`src/rtl/bcp_imply_arb.sv`:
```
// ---------------------------------------------------------------------------
// bcp_imply_arb
//   Collects implied literals from NUM_PE BCP engines and serializes them,
//   one per cycle, into the unit-clause queue (UCQ). Engines are served
//   round-robin. Each granted literal is filtered against everything still
//   in the implication FIFO:
//   - a zero (pruned) literal is dropped,
//   - a duplicate is dropped,
//   - a literal whose complement is already queued raises a conflict.
//   Engines can also signal a clause conflict directly. A conflict freezes
//   the block until the controller issues flush after backtracking.
//
// Ports
//   clk, rst_n      clock, asynchronous active-low reset
//   pe_imply_valid  per-PE request, held by the PE until acked
//   pe_imply_lit    per-PE literal, PE i at [i*LIT_W +: LIT_W], signed, 0=invalid
//   pe_conflict     per-PE clause-conflict pulse
//   pe_imply_ack    one-hot grant, combinational in the accepting cycle
//   ucq_lit         FIFO head literal (0 when ucq_valid is low)
//   ucq_valid       head valid (non-empty and not in conflict)
//   ucq_ready       UCQ accepts the head this cycle
//   flush           clear FIFO, conflict and round-robin pointer
//   conflict_out    sticky conflict flag
//   conflict_pe     PE that caused the first conflict
//   fifo_count      FIFO occupancy
//   busy            FIFO non-empty or any request pending
// ---------------------------------------------------------------------------
module bcp_imply_arb #(
  parameter int NUM_PE     = 4,
  parameter int LIT_W      = 8,
  parameter int FIFO_DEPTH = 8
) (
  input  logic                          clk,
  input  logic                          rst_n,
  input  logic [NUM_PE-1:0]             pe_imply_valid,
  input  logic [NUM_PE*LIT_W-1:0]       pe_imply_lit,
  input  logic [NUM_PE-1:0]             pe_conflict,
  output logic [NUM_PE-1:0]             pe_imply_ack,
  output logic [LIT_W-1:0]              ucq_lit,
  output logic                          ucq_valid,
  input  logic                          ucq_ready,
  input  logic                          flush,
  output logic                          conflict_out,
  output logic [$clog2(NUM_PE)-1:0]     conflict_pe,
  output logic [$clog2(FIFO_DEPTH):0]   fifo_count,
  output logic                          busy
);

  localparam int PE_W  = $clog2(NUM_PE);
  localparam int PTR_W = $clog2(FIFO_DEPTH);
  localparam int CNT_W = PTR_W + 1;

  typedef enum logic {
    ST_RUN,
    ST_CONFLICT
  } state_t;

  // -------------------------------------------------------------------------
  // State
  // -------------------------------------------------------------------------
  state_t             state_reg;
  logic [PE_W-1:0]    rr_ptr_reg;
  logic               conflict_reg;
  logic [PE_W-1:0]    conflict_pe_reg;
  logic [PTR_W-1:0]   rd_ptr_reg;
  logic [PTR_W-1:0]   wr_ptr_reg;
  logic [CNT_W-1:0]   count_reg;
  // Kept in flops: every slot is compared against the granted literal in
  // parallel, which a RAM could not provide.
  logic [LIT_W-1:0]   mem_reg [FIFO_DEPTH];

  // -------------------------------------------------------------------------
  // Per-PE literal unpacking
  // -------------------------------------------------------------------------
  logic [LIT_W-1:0] pe_lit [NUM_PE];

  generate
    for (genvar gi = 0; gi < NUM_PE; gi++) begin : g_unpack
      assign pe_lit[gi] = pe_imply_lit[gi*LIT_W +: LIT_W];
    end
  endgenerate

  // -------------------------------------------------------------------------
  // Round-robin winner search: first requester at or after rr_ptr_reg
  // -------------------------------------------------------------------------
  logic            grant_found;
  logic [PE_W-1:0] grant_idx;
  logic [PE_W-1:0] scan_idx;

  always_comb begin
    grant_found = 1'b0;
    grant_idx   = '0;
    scan_idx    = '0;
    for (int k = 0; k < NUM_PE; k++) begin
      scan_idx = PE_W'((int'(rr_ptr_reg) + k) % NUM_PE);
      if (!grant_found && pe_imply_valid[scan_idx]) begin
        grant_found = 1'b1;
        grant_idx   = scan_idx;
      end
    end
  end

  // Lowest-index engine reporting a clause conflict
  logic [PE_W-1:0] pe_conf_idx;

  always_comb begin
    pe_conf_idx = '0;
    for (int k = NUM_PE - 1; k >= 0; k--) begin
      if (pe_conflict[k]) begin
        pe_conf_idx = PE_W'(k);
      end
    end
  end

  logic any_pe_conflict;
  logic fifo_full;
  logic grant_en;

  assign any_pe_conflict = |pe_conflict;
  assign fifo_full       = (count_reg >= CNT_W'(FIFO_DEPTH));

  // Registered count only: a pop in this cycle does not make room for a push.
  // rst_n gates the grant so no PE sees an ack while reset is held.
  assign grant_en = rst_n && (state_reg == ST_RUN) && !flush &&
                    !any_pe_conflict && !fifo_full && grant_found;

  generate
    for (genvar gi = 0; gi < NUM_PE; gi++) begin : g_ack
      assign pe_imply_ack[gi] = grant_en && (grant_idx == PE_W'(gi));
    end
  endgenerate

  // -------------------------------------------------------------------------
  // Filtering of the granted literal against all live FIFO slots
  // (including the head, even if it is popped in this same cycle)
  // -------------------------------------------------------------------------
  logic [LIT_W-1:0]      grant_lit;
  logic [LIT_W-1:0]      neg_lit;
  logic [FIFO_DEPTH-1:0] slot_valid;
  logic [FIFO_DEPTH-1:0] dup_hit;
  logic [FIFO_DEPTH-1:0] neg_hit;

  assign grant_lit = pe_lit[grant_idx];
  assign neg_lit   = -grant_lit;

  generate
    for (genvar gi = 0; gi < FIFO_DEPTH; gi++) begin : g_slot
      logic [PTR_W-1:0] slot_off;
      // Distance from the head; wraps naturally as FIFO_DEPTH is a power of 2
      assign slot_off       = PTR_W'(gi) - rd_ptr_reg;
      assign slot_valid[gi] = ({1'b0, slot_off} < count_reg);
      assign dup_hit[gi]    = slot_valid[gi] && (mem_reg[gi] == grant_lit);
      assign neg_hit[gi]    = slot_valid[gi] && (mem_reg[gi] == neg_lit);
    end
  endgenerate

  logic lit_zero;
  logic lit_dup;
  logic lit_contra;
  logic push;
  logic contra_fire;
  logic pop;

  assign lit_zero    = (grant_lit == '0);
  assign lit_dup     = |dup_hit;
  assign lit_contra  = |neg_hit;
  assign push        = grant_en && !lit_zero && !lit_dup && !lit_contra;
  assign contra_fire = grant_en && !lit_zero && !lit_dup &&  lit_contra;
  assign pop         = ucq_valid && ucq_ready && !flush;

  logic [PE_W-1:0] rr_next;
  assign rr_next = (grant_idx == PE_W'(NUM_PE - 1)) ? '0 : grant_idx + PE_W'(1);

  // -------------------------------------------------------------------------
  // Control FSM, pointers and occupancy
  // -------------------------------------------------------------------------
  always_ff @(posedge clk or negedge rst_n) begin
    if (!rst_n) begin
      state_reg       <= ST_RUN;
      rr_ptr_reg      <= '0;
      conflict_reg    <= 1'b0;
      conflict_pe_reg <= '0;
      rd_ptr_reg      <= '0;
      wr_ptr_reg      <= '0;
      count_reg       <= '0;
    end else if (flush) begin
      state_reg       <= ST_RUN;
      rr_ptr_reg      <= '0;
      conflict_reg    <= 1'b0;
      conflict_pe_reg <= '0;
      rd_ptr_reg      <= '0;
      wr_ptr_reg      <= '0;
      count_reg       <= '0;
    end else begin
      if (push) begin
        wr_ptr_reg <= wr_ptr_reg + PTR_W'(1);
      end
      if (pop) begin
        rd_ptr_reg <= rd_ptr_reg + PTR_W'(1);
      end
      case ({push, pop})
        2'b10:   count_reg <= count_reg + CNT_W'(1);
        2'b01:   count_reg <= count_reg - CNT_W'(1);
        default: count_reg <= count_reg;
      endcase

      case (state_reg)
        ST_RUN: begin
          if (any_pe_conflict) begin
            state_reg       <= ST_CONFLICT;
            conflict_reg    <= 1'b1;
            conflict_pe_reg <= pe_conf_idx;
          end else if (contra_fire) begin
            state_reg       <= ST_CONFLICT;
            conflict_reg    <= 1'b1;
            conflict_pe_reg <= grant_idx;
          end
          if (grant_en) begin
            rr_ptr_reg <= rr_next;
          end
        end
        // Frozen until flush; later conflicts do not overwrite the source
        ST_CONFLICT: begin
          state_reg <= ST_CONFLICT;
        end
        default: begin
          state_reg <= ST_RUN;
        end
      endcase
    end
  end

  // FIFO storage: contents need no reset, occupancy says what is live
  always_ff @(posedge clk) begin
    if (push) begin
      mem_reg[wr_ptr_reg] <= grant_lit;
    end
  end

  // -------------------------------------------------------------------------
  // Outputs
  // -------------------------------------------------------------------------
  assign ucq_valid    = (count_reg != '0) && (state_reg == ST_RUN);
  assign ucq_lit      = ucq_valid ? mem_reg[rd_ptr_reg] : '0;
  assign conflict_out = conflict_reg;
  assign conflict_pe  = conflict_pe_reg;
  assign fifo_count   = count_reg;
  assign busy         = (count_reg != '0) || (|pe_imply_valid);

endmodule

```
`config.mk`:
```
export PLATFORM = asap7
export DESIGN_NAME = bcp_imply_arb
export DESIGN_NICKNAME = d
export VERILOG_FILES = /design/src/rtl/bcp_imply_arb.sv
export SDC_FILE = /design/constraint.sdc
export NUM_CORES = 1
export LEC_CHECK = 0
export ABC_AREA = 1
export CAP_MARGIN = 5
export CORE_UTILIZATION = 50
export CORNER = BC
export DETAILED_ROUTE_END_ITERATION = 10
export DONT_BUFFER_PORTS = 1
export PLACE_DENSITY = 0.7
export SLEW_MARGIN = 20
export SYNTH_ARGS = -nofsm -noshare
export SYNTH_HDL_FRONTEND = slang
export SYNTH_SLANG_ARGS = --single-unit
export TNS_END_PERCENT = 5
```
`constraint.sdc`:
```
# times in ps, capacitances in fF
create_clock -name clk -period 660 [get_ports clk]
set_clock_uncertainty 10 [all_clocks]
set_input_delay 198 -clock clk [delete_from_list [all_inputs] [get_ports clk]]
set_output_delay 198 -clock clk [all_outputs]
set_load 5 [all_outputs]
```
Word level (Yosys, flattened, before mapping)
Memories as Yosys holds them, arrays and structs flattened. Cells that the tools add are included.

Flip-flop bits (word level): 16. Latch bits: 0. RAM bits: 64. ROM bits: 0. Bits of input ports: 44. Output and inout port bits: 21. Memories: 1.

Memories: mem_reg (words 8, bits a word 8, read ports 9, clocked after Yosys merged registers in 0, write ports 1, line 70) `logic [LIT_W-1:0] mem_reg [FIFO_DEPTH];`.

$add $sub $neg: 17. Multiply operators: 0. Divide/modulo/power cells: 0. $lt $le $gt $ge: 14. Equal/unequal tests: 22. Shift operators: 0. Mux-type cells: 48. Bitwise operators: 2. Reductions and logical operators: 59.

Operators with widths (count): equality test 8 bit (16); logical AND 1 bit (35); < comparator 3 x 4 -> 1 bit (8); 2-to-1 mux 2 bit (16); 2-to-1 mux 8 bit (3); 2-to-1 mux 1 bit (17); binary-select mux 8 bit (select 2 bit) (1); OR reduction 8 bit (2); < comparator 2 x 3 -> 1 bit (second input constant) (4); 2-to-1 mux 3 bit (4); subtractor 3 bit (first input constant) (4); logical NOT 1 bit (9); binary-select mux 1 bit (select 2 bit) (4); logical NOT 8 bit (1); negation 8 bit (1); one-hot mux 4 bit (2 select lines) (1); OR reduction 4 bit (2); adder 3 x 1 -> 3 bit (second input constant) (2); equality test 2 bit (second input constant) (3); nonzero test 2 bit (3); nonzero test 3 bit (2); subtractor 1 x 3 -> 3 bit (first input constant) (2); subtractor 2 x 3 -> 3 bit (first input constant) (2); adder 2 x 1 -> 2 bit (second input constant) (2); 15 further kinds (18).

Longest topological paths before layout
Gate-level depths: netlist of the first run.

Word-level depth: 26. Depth in mapped cells: 31. Depth with buffers taken out: 27.

Worst setup path after synthesis of the first run
OpenSTA, ideal clock, no wires.

Kind: input to register. Start point: input port pe_imply_valid[0]. End point: register count_reg[2] (netlist: fifo_count[2]). Setup time: 14.8 ps. Arrival time: 677.9 ps. Required time: 635.2 ps. Path slack: -42.7 ps. Stages: 26. Path buffers: 1. Cell sequence: INVx1 NAND2x1 NAND2x1 NAND2x2 NAND2x2 NOR2x2 OAI21x1 NAND2x1 AOI21x1 NOR2x2 NAND2x2 NOR2x2 NAND2x2 BUFx6f XNOR2x2 NOR2x1 NAND3x1 NAND2x1 NOR2x2 NAND2x2 OAI21x1 INVx1 FAx1 XNOR2x2 XOR2x2 AO21x1.

Cells in the longest elaborated chain, start to end: 25. Elaborated cells on any way between the ends: 74. Classes of those cells: add/sub: 1; eq/ne: 18; mux: 21; bitwise: 1; reduce/logical: 33.

RTL lines: start, declared (line 35) `input logic [NUM_PE-1:0] pe_imply_valid,`; binary-select mux 1 bit (select 2 bit) (line 96) `if (!grant_found && pe_imply_valid[scan_idx]) begin`; 2-to-1 mux 1 bit (not written as such) (line 96); 2-to-1 mux 1 bit (line 96); logical NOT 1 bit (line 96); logical AND 1 bit (line 96); 2-to-1 mux 1 bit (line 96); logical NOT 1 bit (line 96); logical AND 1 bit (line 96); (+9 left out); equality test 8 bit / logical AND 1 bit (equally long branches) (line 153, 152); logical AND 1 bit / OR reduction 8 bit (equally long branches) (line 153, 165); OR reduction 8 bit / logical NOT 1 bit (equally long branches) (line 166, 167); logical NOT 1 bit / logical AND 1 bit (equally long branches) (line 167) `assign push = grant_en && !lit_zero && !lit_dup && !lit_contra;`; logical AND 1 bit (*) (line 167); equality test 2 x 1 -> 1 bit / equality test 2 bit (equally long branches) (line 201) `case ({push, pop})`; one-hot mux 4 bit (2 select lines) (line 201); 2-to-1 mux 4 bit (line 186) `end else if (flush) begin`; end signal, assigned (line 202) `2'b10: count_reg <= count_reg + CNT_W'(1);`; end signal, assigned (line 203) `2'b01: count_reg <= count_reg - CNT_W'(1);`; end signal, assigned (line 204) `default: count_reg <= count_reg;`; end, declared (line 67) `logic [CNT_W-1:0] count_reg;`.

Mark *: on every way between the ends. The rest lies on a longest branch, timed or not. The select of a mux whose other input is x is not followed. A chain may end at the register's enable or synchronous reset.

Worst setup path after layout of the first run
Same ends and word-level chain as after synthesis.

==> results list, run 1 <==
* Tcrit/Tclk final: 0.927
- Global placement routability congestion: 0.616
- For this block, the initial DRC count from the detailed router was 170.
- Final cell utilization of the core: 0.539
- The initial utilization of the core area, before any placement, comes to 0.508.
- Clock sink total: 80
- Number of flip-flops in the largest register: 64
* Number of hold-repair buffers added at the cts stage: 0
* Number of instances on the worst hold path: 1
- Summing every instance area after synthesis gives 121 um^2.
* Final hold vios: 0
* Die W: 17.6 um
- CTS built an H-tree with a depth of 3.
- Of the total synthesized cell area, the portion taken by full adders, half adders and majority gates is 0.00602.
* Worst reg2reg path depth: 27
- Power density cells: 6000 mW/mm^2
- Wire length of the first global-routing pass: 4110 um
- The detail route stage leaves a number of antenna-violating nets equal to 0.
* Slowest cell on the critical path: XNOR2x2_ASAP7_75t_R
- Proportion of register bits with asynchronous set or reset after synthesis: 0.200
- Among all flip-flop cells after synthesis, the most frequent one is DFFHQNx1_ASAP7_75t_R.
* Peak clock frequency supported by timing: 1640 MHz
* Start of the worst register-to-register path: rr_ptr_reg[0]
- Using the TritonRoute via totals, the vias-per-cell ratio works out to 7.27.
- VDD IR-drop max: 0.00203 V
* Number of buffers inserted by port buffering: 0
* Post-CTS setup repair buffer count: 0
- Setup violations remaining at the end of the flow were counted as 0.
- Worst EP arrival: 638 ps
- M4 GRT Util: 0.0194
- CP dominant cell by count: NAND2x2_ASAP7_75t_R
* Largest family of logic cells by synthesized area: simple AND/OR/NAND/NOR gates
* Pre-antenna DRT Iters: 4
* CP Class: in2reg
- Maximum buffer depth of the clock tree: 2
* Gr busiest metal: M2
* Worst R2R End: fifo_count[2]
* Antenna fix cells: 0
- Worst Setup End Kind: flop
- The total overflow left after global routing is 0.
- Of the total synthesized cell area, the portion taken by AND, OR, NAND and NOR gates is 0.338.
- Of the total synthesized cell area, the portion taken by XOR and XNOR cells is 0.116.
- Share of post-route cells with drive strength above 1: 0.229
- Detailed placer's ending HPWL: 2140 um
* Summed area of non-filler cells in the final layout: 129 um^2
- The tightest min-delay check is of the reg2reg type.
- Global router's overall resource usage: 0.106
- The library cell used most frequently in the layout, excluding fill and tap cells, is NOR2x1_ASAP7_75t_R.
- Final critical delay including setup and external delays: 612 ps
- Run status: finished, final reports clean
- CTS tree: done
- Total via count in the routed design: 8676
- Largest delay share family, worst path: simple AND/OR/NAND/NOR gates
- The tightest hold path in the finished design has a slack of 28.5 ps.
- For this run, global-route usage on M3 was measured as 0.220.
* Routed length per placed instance: 2.24 um
- From bottom edge to top edge, the die measures 17.6 um.
* Max-cap viol count: 0
- Counting every instance in the synthesized netlist gives 1041.
* Final Power: 771 uW
- Setup repair after global routing left no endpoint under its margin.
- Worst R2R Setup Slack: 70 ps
* Final Net Count: 1119
* Largest stage delay on the critical path: 31 ps
- Hold path endpoint: conflict_pe[1]
* Post-synthesis sequential area ratio: 0.204
- The via count of the first global-routing pass was 7666.
- Core region area: 239 um^2
- Required time reported for the critical path endpoint: 686 ps
* Signed area change from the synthesized netlist to the final layout: 6.21%
- Clock transition at the register clock pins on the worst setup and hold paths after CTS: 21 ps
- Post-Route WL: 2670 um
- For this run, the number of Yosys warnings is 1.
- Headroom to the max-slew limit: 0.295
- In the global route stage, M2 resource usage came out at 0.254.
- Total of flip-flops plus latches after synthesis: 80
- Start point of the worst min-delay path: conflict_pe[1]
* Compound-cell area share of the yosys netlist: 0.251
* Total die area: 308 um^2
* Count of different cell masters after synthesis: 44
* Transition time at the pin with the least slew margin: 226 ps
- Area post-placement: 126 um^2
- The number of slew-limit violations in the final report was 0.
* Final WS setup: 48.5 ps
- DRC violations left: 0
- After floorplanning, the core was divided into 57 placement rows.
* Cts bufs inserted: 9
* Worst-skew pair later-pin latency: 50 ps
- Once the clock tree was built, the resizer swapped 0 gates to a different size.
- Largest net degree at the start of global routing: 28
* CP Max Fanout: 12
* Root Buffer: BUFx4_ASAP7_75t_R
* Post-placement worst setup slack: 3.02 ps
- Critical path buffer and inverter count: 3
- Number of top-level pins: 65
- The top cell types in the final layout, fill and taps aside, are NOR2x1_ASAP7_75t_R, NAND2x1_ASAP7_75t_R, INVx1_ASAP7_75t_R.
* Avg Synthesized Cell Area: 0.116 um^2
- The analysis attributes to cell leakage a power of 0.0853 uW.
- The worst setup path is launched from a primary input.
synth_stat cells, types with 18 or more instances:
master / number / area [um^2]
NAND2x2_ASAP7_75t_R: 23 / 3.35
AND3x1_ASAP7_75t_R: 18 / 1.57
NOR2x1_ASAP7_75t_R: 154 / 13.5
BUFx2_ASAP7_75t_R: 27 / 1.97
OA21x2_ASAP7_75t_R: 27 / 2.76
DFFHQNx1_ASAP7_75t_R: 64 / 18.7
NAND3x1_ASAP7_75t_R: 20 / 3.21
NAND2x1_ASAP7_75t_R: 151 / 13.2
AO21x1_ASAP7_75t_R: 74 / 6.47
AOI21x1_ASAP7_75t_R: 65 / 7.58
OAI21x1_ASAP7_75t_R: 73 / 8.51
INVx1_ASAP7_75t_R: 129 / 5.64
XOR2x2_ASAP7_75t_R: 70 / 11.2
worst max-delay path by stage:
stage / slack (ps) / cells after the start / to / from
6_report: 48 / 27 / fifo_count[2] / pe_imply_valid[0]
5_1_grt: 34 / 27 / fifo_count[2] / pe_imply_valid[0]
4_1_cts: 54 / 25 / wr_ptr_reg[2] / pe_imply_valid[0]
3_5_place_dp: 3 / 26 / mem_reg[7][3] / pe_imply_valid[0]
3_3_place_gp: 7 / 27 / fifo_count[2] / pe_imply_valid[0]
2_1_floorplan: -32 / 26 / fifo_count[2] / pe_imply_valid[0]
report_power, final:
group | internal [uW] | leakage [uW] | switching, uW
combinational | 172 | 0.0715 | 243
sequential | 183 | 0.0119 | 19.2
clock | 80.4 | 0.00195 | 73.6
total | 436 | 0.0853 | 336
area by class of cell:
class                   count  area (um^2)
clock buffers              12         1.91
fillers                  1293          110
inverters                 131         5.93
well taps                 114         3.32
repair buffers             52         5.48
flip-flops and latches     80         24.7
tie cells                  16        0.700
clock inverters             4        0.350
multi-input cells         784         86.2
metrics by stage:
step	instances	TNS, ps
2_1_floorplan	1056	-1014
3_3_place_gp	1177	0
3_5_place_dp	1177	0
4_1_cts	1193	0
5_1_grt	1193	0
6_report	1193	0
routing by layer:
layer / routed length, um / vias to the layer above
M4: 234 / 62
M1: - / 3405
M5: 68 / 0
M3: 1330 / 438
M6: 0 / 0
M7: 0 / -
M2: 1040 / 4771
cell families (layout without fill, tap and decap cells):
kind of cell,count (synthesis),in the layout
XOR/XNOR,87,87
adder cells (fa/ha/maj),5,5
buffers and inverters,176,199
other,1,16
AND/OR/NAND/NOR,414,414
flip-flops,80,80
AO/OA/AOI/OAI,278,278
No activity file was read; power rests on OpenSTA's default activity.
==> run 2: changes to the inputs <==
Settings changed: CELL_PAD_IN_SITES_DETAIL_PLACEMENT set to 0, CELL_PAD_IN_SITES_GLOBAL_PLACEMENT set to 1, CORE_UTILIZATION 50 to 47, CTS_BUF_LIST set to BUFx4_ASAP7_75t_R BUFx8_ASAP7_75t_R, PLACE_DENSITY 0.7 to not set, PLACE_DENSITY_LB_ADDON set to 0.1.
==> run 2 against run 1 <==
Die area rose by 5.6%. Register-to-register slack better by 31 ps. Worst setup slack improved by 2.7 ps. Power down 3.5%. Critical endpoint unchanged. Largest cell class unchanged.
==> results list, run 2 (synthesized netlist as in run 1, its figures left out) <==
* Final hold vios: 0 (unchanged)
* Power density cells: 5720 mW/mm^2 (-4.7%)
- In this run the clock root is driven by a BUFx4_ASAP7_75t_R.
- Worst R2R Setup Slack: 101 ps (+31 ps)
* Final critical delay including setup and external delays: 609 ps (-2.71 ps)
- Worst-skew pair later-pin latency: 51 ps (about the same)
* Post-Route WL: 2910 um (+9.1%)
- Worst EP arrival: 635 ps (-3 ps)
- Number of buffers inserted by port buffering: 0 (unchanged)
- Number of global-route vias before repair: 7644 (-0.29%)
* Count of final setup violators: 0 (unchanged)
* Peak clock frequency supported by timing: 1640 MHz (+0.45%)
* Start point of the worst min-delay path: conflict_pe[0]
* Type of the tightest min-delay check: reg2reg
* Global placement routability congestion: 0.602 (-2.3%)
- Max-cap viol count: 0 (unchanged)
- Setup repair after global routing left no endpoint under its margin.
- The most numerous cell type found on the critical path is NAND2x2_ASAP7_75t_R.
- Worst reg2reg path depth: 30 (+11%)
- The slew at the pin with the worst max-slew slack came to 219 ps (-6.98 ps).
- Clock sink total: 80 (unchanged)
* Initial DRC count: 167 (-1.8%)
- Run status: finished, final reports clean
* Total die area: 326 um^2 (+5.6%)
- The total iterations of the first detailed-routing run was 4 (unchanged).
- Share of post-route cells with drive strength above 1: 0.243 (+0.0140)
- Number of top-level pins: 65 (unchanged)
- The delay contributed by the slowest stage of the critical path was 31 ps (about the same).
- Worst R2R End: fifo_count[2]
- The final cell count without fillers is 1217 (+2.0%).
- Core region area: 255 um^2 (+6.8%)
* CP Launch Type: primary input
- STA classifies the critical path endpoint as a flop.
- CP Max Fanout: 14 (+2)
- Cts bufs inserted: 9 (unchanged)
- Via count normalized by instance count: 7.16 (-1.5%)
* CP Class: in2reg
- Number of flip-flops in the largest register: 64 (unchanged)
* Area post-placement: 129 um^2 (+1.7%)
- VDD IR-drop max: 0.00168 V (-17%)
- Clock transition at the register clock pins on the worst setup and hold paths after CTS: 22 ps (about the same)
- The worst-case headroom to the max-slew limit came to 0.317 (+0.0218).
- Number of nets with antenna violations after routing: 0 (unchanged)
* Routed length per placed instance: 2.39 um (+7.0%)
- CTS tree: done
* Final Net Count: 1139 (+1.8%)
* Leading cell type in the layout, fill and taps excluded: NOR2x1_ASAP7_75t_R
- Die W: 18.1 um (+2.8%)
- The deepest clock path buffer count was 2 (unchanged).
- Largest net degree at the start of global routing: 40 (+43%)
- Number of instances on the worst hold path: 1 (unchanged)
* Number of instances resized during post-cts repair: 0 (unchanged)
* Total count of max-transition violations in the final report: 0 (unchanged)
- Cell count after placement: 1201 (+2.0%)
- Required time reported for the critical path endpoint: 686 ps (about the same)
- Die Y-Extent: 18.1 um (+2.8%)
* H-Tree Depth: 3 (unchanged)
- The HPWL after detailed placement is 2330 um (+8.6%).
- Number of hold-repair buffers added at the cts stage: 0 (unchanged)
- For this design, the slowest cell found on the critical path is XNOR2x2_ASAP7_75t_R.
- Global router's overall resource usage: 0.109 (+0.00265)
- Signed area change from the synthesized netlist to the final layout: 7.59%
- The via count is 8714 (+0.44%).
- Wire length of the first global-routing pass: 4360 um (+6.2%)
* Static Leak: 0.0880 uW (+3.2%)
- Setup tns final: 0 ps (unchanged)
- The startpoint identified for the worst register-to-register timing path is rr_ptr_reg[0].
* Number of core rows: 59 (+3.5%)
- The final design instance area without fill is 130 um^2 (+1.3%).
* Final cell utilization of the core: 0.512 (-0.0276)
- Leaving out fill and tap cells, the most frequent cells in the layout are NOR2x1_ASAP7_75t_R, NAND2x1_ASAP7_75t_R, INVx1_ASAP7_75t_R.
* Post-CTS setup repair buffer count: 0 (unchanged)
- DRC violations left: 0 (unchanged)
* Hold path endpoint: conflict_pe[0]
* Antenna fix cells: 0 (unchanged)
- Total grt overflow: 0 (unchanged)
- Tcrit/Tclk final: 0.922 (-0.00411)
- Worst hold margin: 28.5 ps (-0.00910 ps)
- Initial Util: 0.476 (-0.0321)
run 2: cell types whose count changed in the layout (fill, tap and decap cells not counted), sizes merged:
| cell | before | now |
|---|---|---|
| BUF | 64 | 82 |
| CKINVDC | 0 | 1 |
| INV | 135 | 136 |
run 2: worst max-delay path by stage:
stage / start / end / slack (ps) / cells after the start
finish: pe_imply_valid[0] / fifo_count[2] / 51 / 29
global route: pe_imply_valid[0] / fifo_count[2] / 37 / 27
CTS: pe_imply_valid[0] / fifo_count[2] / 56 / 28
detailed placement: pe_imply_valid[0] / fifo_count[2] / 4 / 28
global placement: pe_imply_valid[0] / fifo_count[2] / 5 / 28
floorplan: pe_imply_valid[0] / fifo_count[2] / -32 / 26
run 2: layer usage:
layer,wire length (um),up-vias,GRT usage,part of all wire
M1,-,3443,-,-
M2,1280,4841,0.280,0.44
M3,1380,376,0.214,0.47
M4,201,54,0.0200,0.069
M5,53,0,0.0163,0.018
M6,0,0,0,0
M7,0,-,0,0
run 2: layout make-up:
type | instances | area [um^2]
clock buffers | 10 | 1.02
flip-flops and latches | 80 | 24.7
multi-input cells | 784 | 86.2
repair buffers | 72 | 7.52
inverters | 131 | 5.93
fillers | 1459 | 124
well taps | 118 | 3.44
tie cells | 16 | 0.700
clock inverters | 6 | 0.744
run 2: metrics by stage:
step	power (uW)	setup slack (ps)
2_1_floorplan	570	-31.7
3_3_place_gp	635	4.55
3_5_place_dp	634	4.16
4_1_cts	748	56.3
5_1_grt	770	37.4
6_report	745	51.2
run 2: worst max-delay path, delay by kind of cell:
kind,cells,cell delay [ps]
simple gates,15,202
buf+inv,5,79
xor+xnor,2,54
fa+ha+maj,1,18
compound gates,6,69
run 2: power breakdown:
| group | internal (uW) | switching [uW] |
|---|---|---|
| Sequential | 183 | 14.9 |
| Combinational | 175 | 253 |
| Clock | 42.5 | 75.7 |
==> run 3: changes to the inputs <==
Settings changed: CELL_PAD_IN_SITES_DETAIL_PLACEMENT 0 to 2, CELL_PAD_IN_SITES_GLOBAL_PLACEMENT 1 to 2, CORE_UTILIZATION 47 to 38.
==> run 3 against run 2 <==
Clock power barely moved. Critical endpoint unchanged. Largest power group unchanged. Largest cell class unchanged. Hold slack barely moved. Combinational power rose by 0.9%.
==> results list, run 3 (synthesized netlist as in run 1, its figures left out) <==
- Total via count in the routed design: 8867 (+1.8%)
* CP Max Fanout: 19 (+5)
- The weighted congestion at the end of routability-driven global placement is 0.587 (-2.5%).
- Via count normalized by instance count: 7.23 (+0.93%)
* Total die area: 394 um^2 (+21%)
- Net Sw Power: 343 uW (-0.38%)
- Part of the power in combinational logic: 0.575 (about the same)
- The final design instance area without fill came to 130 um^2 (about the same).
- Worst EP arrival: 640 ps (+5 ps)
* Global router's overall resource usage: 0.104 (-0.00516)
* Count of final setup violators: 0 (unchanged)
- The maximum level of the CTS H-tree is 3 (unchanged).
- The effective utilization at floorplan was 0.387 (-0.0884).
- Final hold vios: 0 (unchanged)
* Slowest cell on the critical path: BUFx3_ASAP7_75t_R
- The area inside the core boundary was 313 um^2 (+23%).
* Final Power: 752 uW (+0.98%)
* Portion of total power attributed to sequential cells: 0.263 (-0.003)
* Post-Route WL: 3300 um (+13%)
- The via count of the first global-routing pass is 8192 (+7.2%).
- Switching Fraction: 0.456 (-0.00622)
* Number of nets with antenna violations after routing: 0 (unchanged)
* Clock sink total: 80 (unchanged)
* Final critical delay including setup and external delays: 614 ps (+5.30 ps)
- The final cell count without fillers came to 1227 (+0.82%).
* VDD IR-drop max: 0.00139 V (-17%)
* Pre-antenna DRT Iters: 2 (-2)
- The number of DRC violations after detailed routing came to 0 (unchanged).
- Total count of max-transition violations in the final report: 0 (unchanged)
* Final cell utilization of the core: 0.416 (-0.0952)
* CP dominant cell by count: NAND2x1_ASAP7_75t_R
- Setup repair after global routing left no endpoint under its margin.
- Required time reported for the critical path endpoint: 686 ps (about the same)
* Final Net Count: 1137 (-0.18%)
- The worst setup path is captured at a flop.
- Number of flip-flops in the largest register: 64 (unchanged)
- Peak clock frequency supported by timing: 1630 MHz (-0.86%)
- Number of buffers inserted by port buffering: 0 (unchanged)
* Die W: 19.9 um (+10%)
* Detailed placer's ending HPWL: 2680 um (+15%)
- Worst hold margin: 28.5 ps (+0.00210 ps)
* Antenna fix cells: 0 (unchanged)
* Clock network fraction of design power: 0.161 (+0.002)
- The fraction of final layout cells sized beyond drive strength 1 was 0.242 (-0.00138).
- CTS tree: done
- The clock latency of the later-clocked register in the worst-skew pair came to 51 ps (about the same).
* Static Leak: 0.0877 uW (-0.37%)
- The relative area change from synthesis to final layout is 7.56% (about the same).
- The delay contributed by the slowest stage of the critical path came to 34 ps (+3 ps).
* Number of hold-repair buffers added at the cts stage: 0 (unchanged)
* Internal cell power: 409 uW (+2.1%)
* Number of top-level pins: 65 (unchanged)
- The post-CTS setup-driven buffer insertion count came to 0 (unchanged).
- Leaving out fill and tap cells, the most frequent cell in the layout is NOR2x1_ASAP7_75t_R.
- CP Launch Type: primary input
* Root Buffer: BUFx4_ASAP7_75t_R
- Highest-count cells in the layout ignoring fill and taps: NOR2x1_ASAP7_75t_R, NAND2x1_ASAP7_75t_R, INVx1_ASAP7_75t_R
* Run status: finished, final reports clean
* Routed length per placed instance: 2.69 um (+12%)
- Cell count after placement: 1211 (+0.83%)
- Die Y-Extent: 19.9 um (+10%)
* Max-cap viol count: 0 (unchanged)
- The post-place instance area is 129 um^2 (about the same).
- The worst hold path belongs to the class reg2reg.
- Headroom to the max-slew limit: 0.299 (-0.0173)
- The power density normalized to cell area came to 5770 mW/mm^2 (+1.0%).
* Number of instances resized during post-cts repair: 0 (unchanged)
- Largest net degree at the start of global routing: 40 (unchanged)
- The starting DRC count in detailed routing came to 105 (-37%).
- The remaining global-route overflow was 0 (unchanged).
* Transition time at the pin with the least slew margin: 224 ps (+5.53 ps)
- Tcrit/Tclk final: 0.930 (+0.00803)
- Maximum buffer depth of the clock tree: 2 (unchanged)
* Clock transition at the register clock pins on the worst setup and hold paths after CTS: 19 ps (-2 ps)
- The CTS buffer count is 9 (unchanged).
* Number of core rows: 65 (+10%)
- The fill cell instance count of the final layout is 2098 (+44%).
- The worst setup path is of the in2reg kind.
- The wire length of the first global-routing pass came to 4900 um (+12%).
[run 3: power groups by stage]
| stage | combinational (uW) | sequential, uW | clock (uW) |
|---|---|---|---|
| after floorplan | 372 | 198 | 0 |
| after global placement | 434 | 205 | 0 |
| after detailed placement | 435 | 205 | 0 |
| after CTS | 436 | 198 | 124 |
| after global routing | 451 | 199 | 129 |
| final | 433 | 198 | 121 |
[run 3: worst paths after layout]
| kind | startpoint | endpoint | slack [ps] | depth (start not counted) |
|---|---|---|---|---|
| max in group asynchronous | rst_n | rr_ptr_reg[0] | 509 | 0 |
| min in group asynchronous | rst_n | fifo_count[1] | 117 | 0 |
| worst max register to register | rr_ptr_reg[0] | fifo_count[2] | 80 | 26 |
| worst min-delay path | conflict_pe[0] | conflict_pe[0] | 28 | 1 |
| worst min register to register | conflict_pe[0] | conflict_pe[0] | 28 | 1 |
| worst max-delay path | pe_imply_valid[2] | fifo_count[2] | 46 | 27 |
[run 3: critical path, delay by kind of cell]
family                     cells  cell delay (ps)
AOI/OAI and AO/OA              7               91
adders and majority gates      1               19
xor gates and xnor gates       2               54
and+or+nand+nor               13              184
buffers and inverters          4               73
[run 3: per-stage QoR]
stage	setup slack, ps	TNS (ps)
floorplan	-31.7	-1014
global placement	2.90	0
detailed placement	-2.43	-2.43
CTS	51.3	0
global route	30.4	0
finish	45.9	0
[run 3: area by class of cell]
class	count	area (um^2)	share of cell area
Clock inverter	4	0.248	0.00190
Inverter	131	5.93	0.0456
Sequential cell	80	24.7	0.190
Tie cell	16	0.700	0.00537
Tap cell	130	3.79	0.0291
Multi-Input combinational cell	784	86.2	0.662
Clock buffer	12	1.37	0.0105
Timing Repair Buffer	70	7.29	0.0560
[run 3: layer usage]
metal / share of wire / wire length, um / vias to the layer above / GRT usage
M2: 0.45 / 1490 / 5108 / 0.258
M4: 0.049 / 160 / 47 / 0.0173
M3: 0.48 / 1590 / 272 / 0.209
M7: 0 / 0 / - / 0
M1: - / - / 3440 / -
M6: 0 / 0 / 0 / 0
M5: 0.018 / 59 / 0 / 0.0185
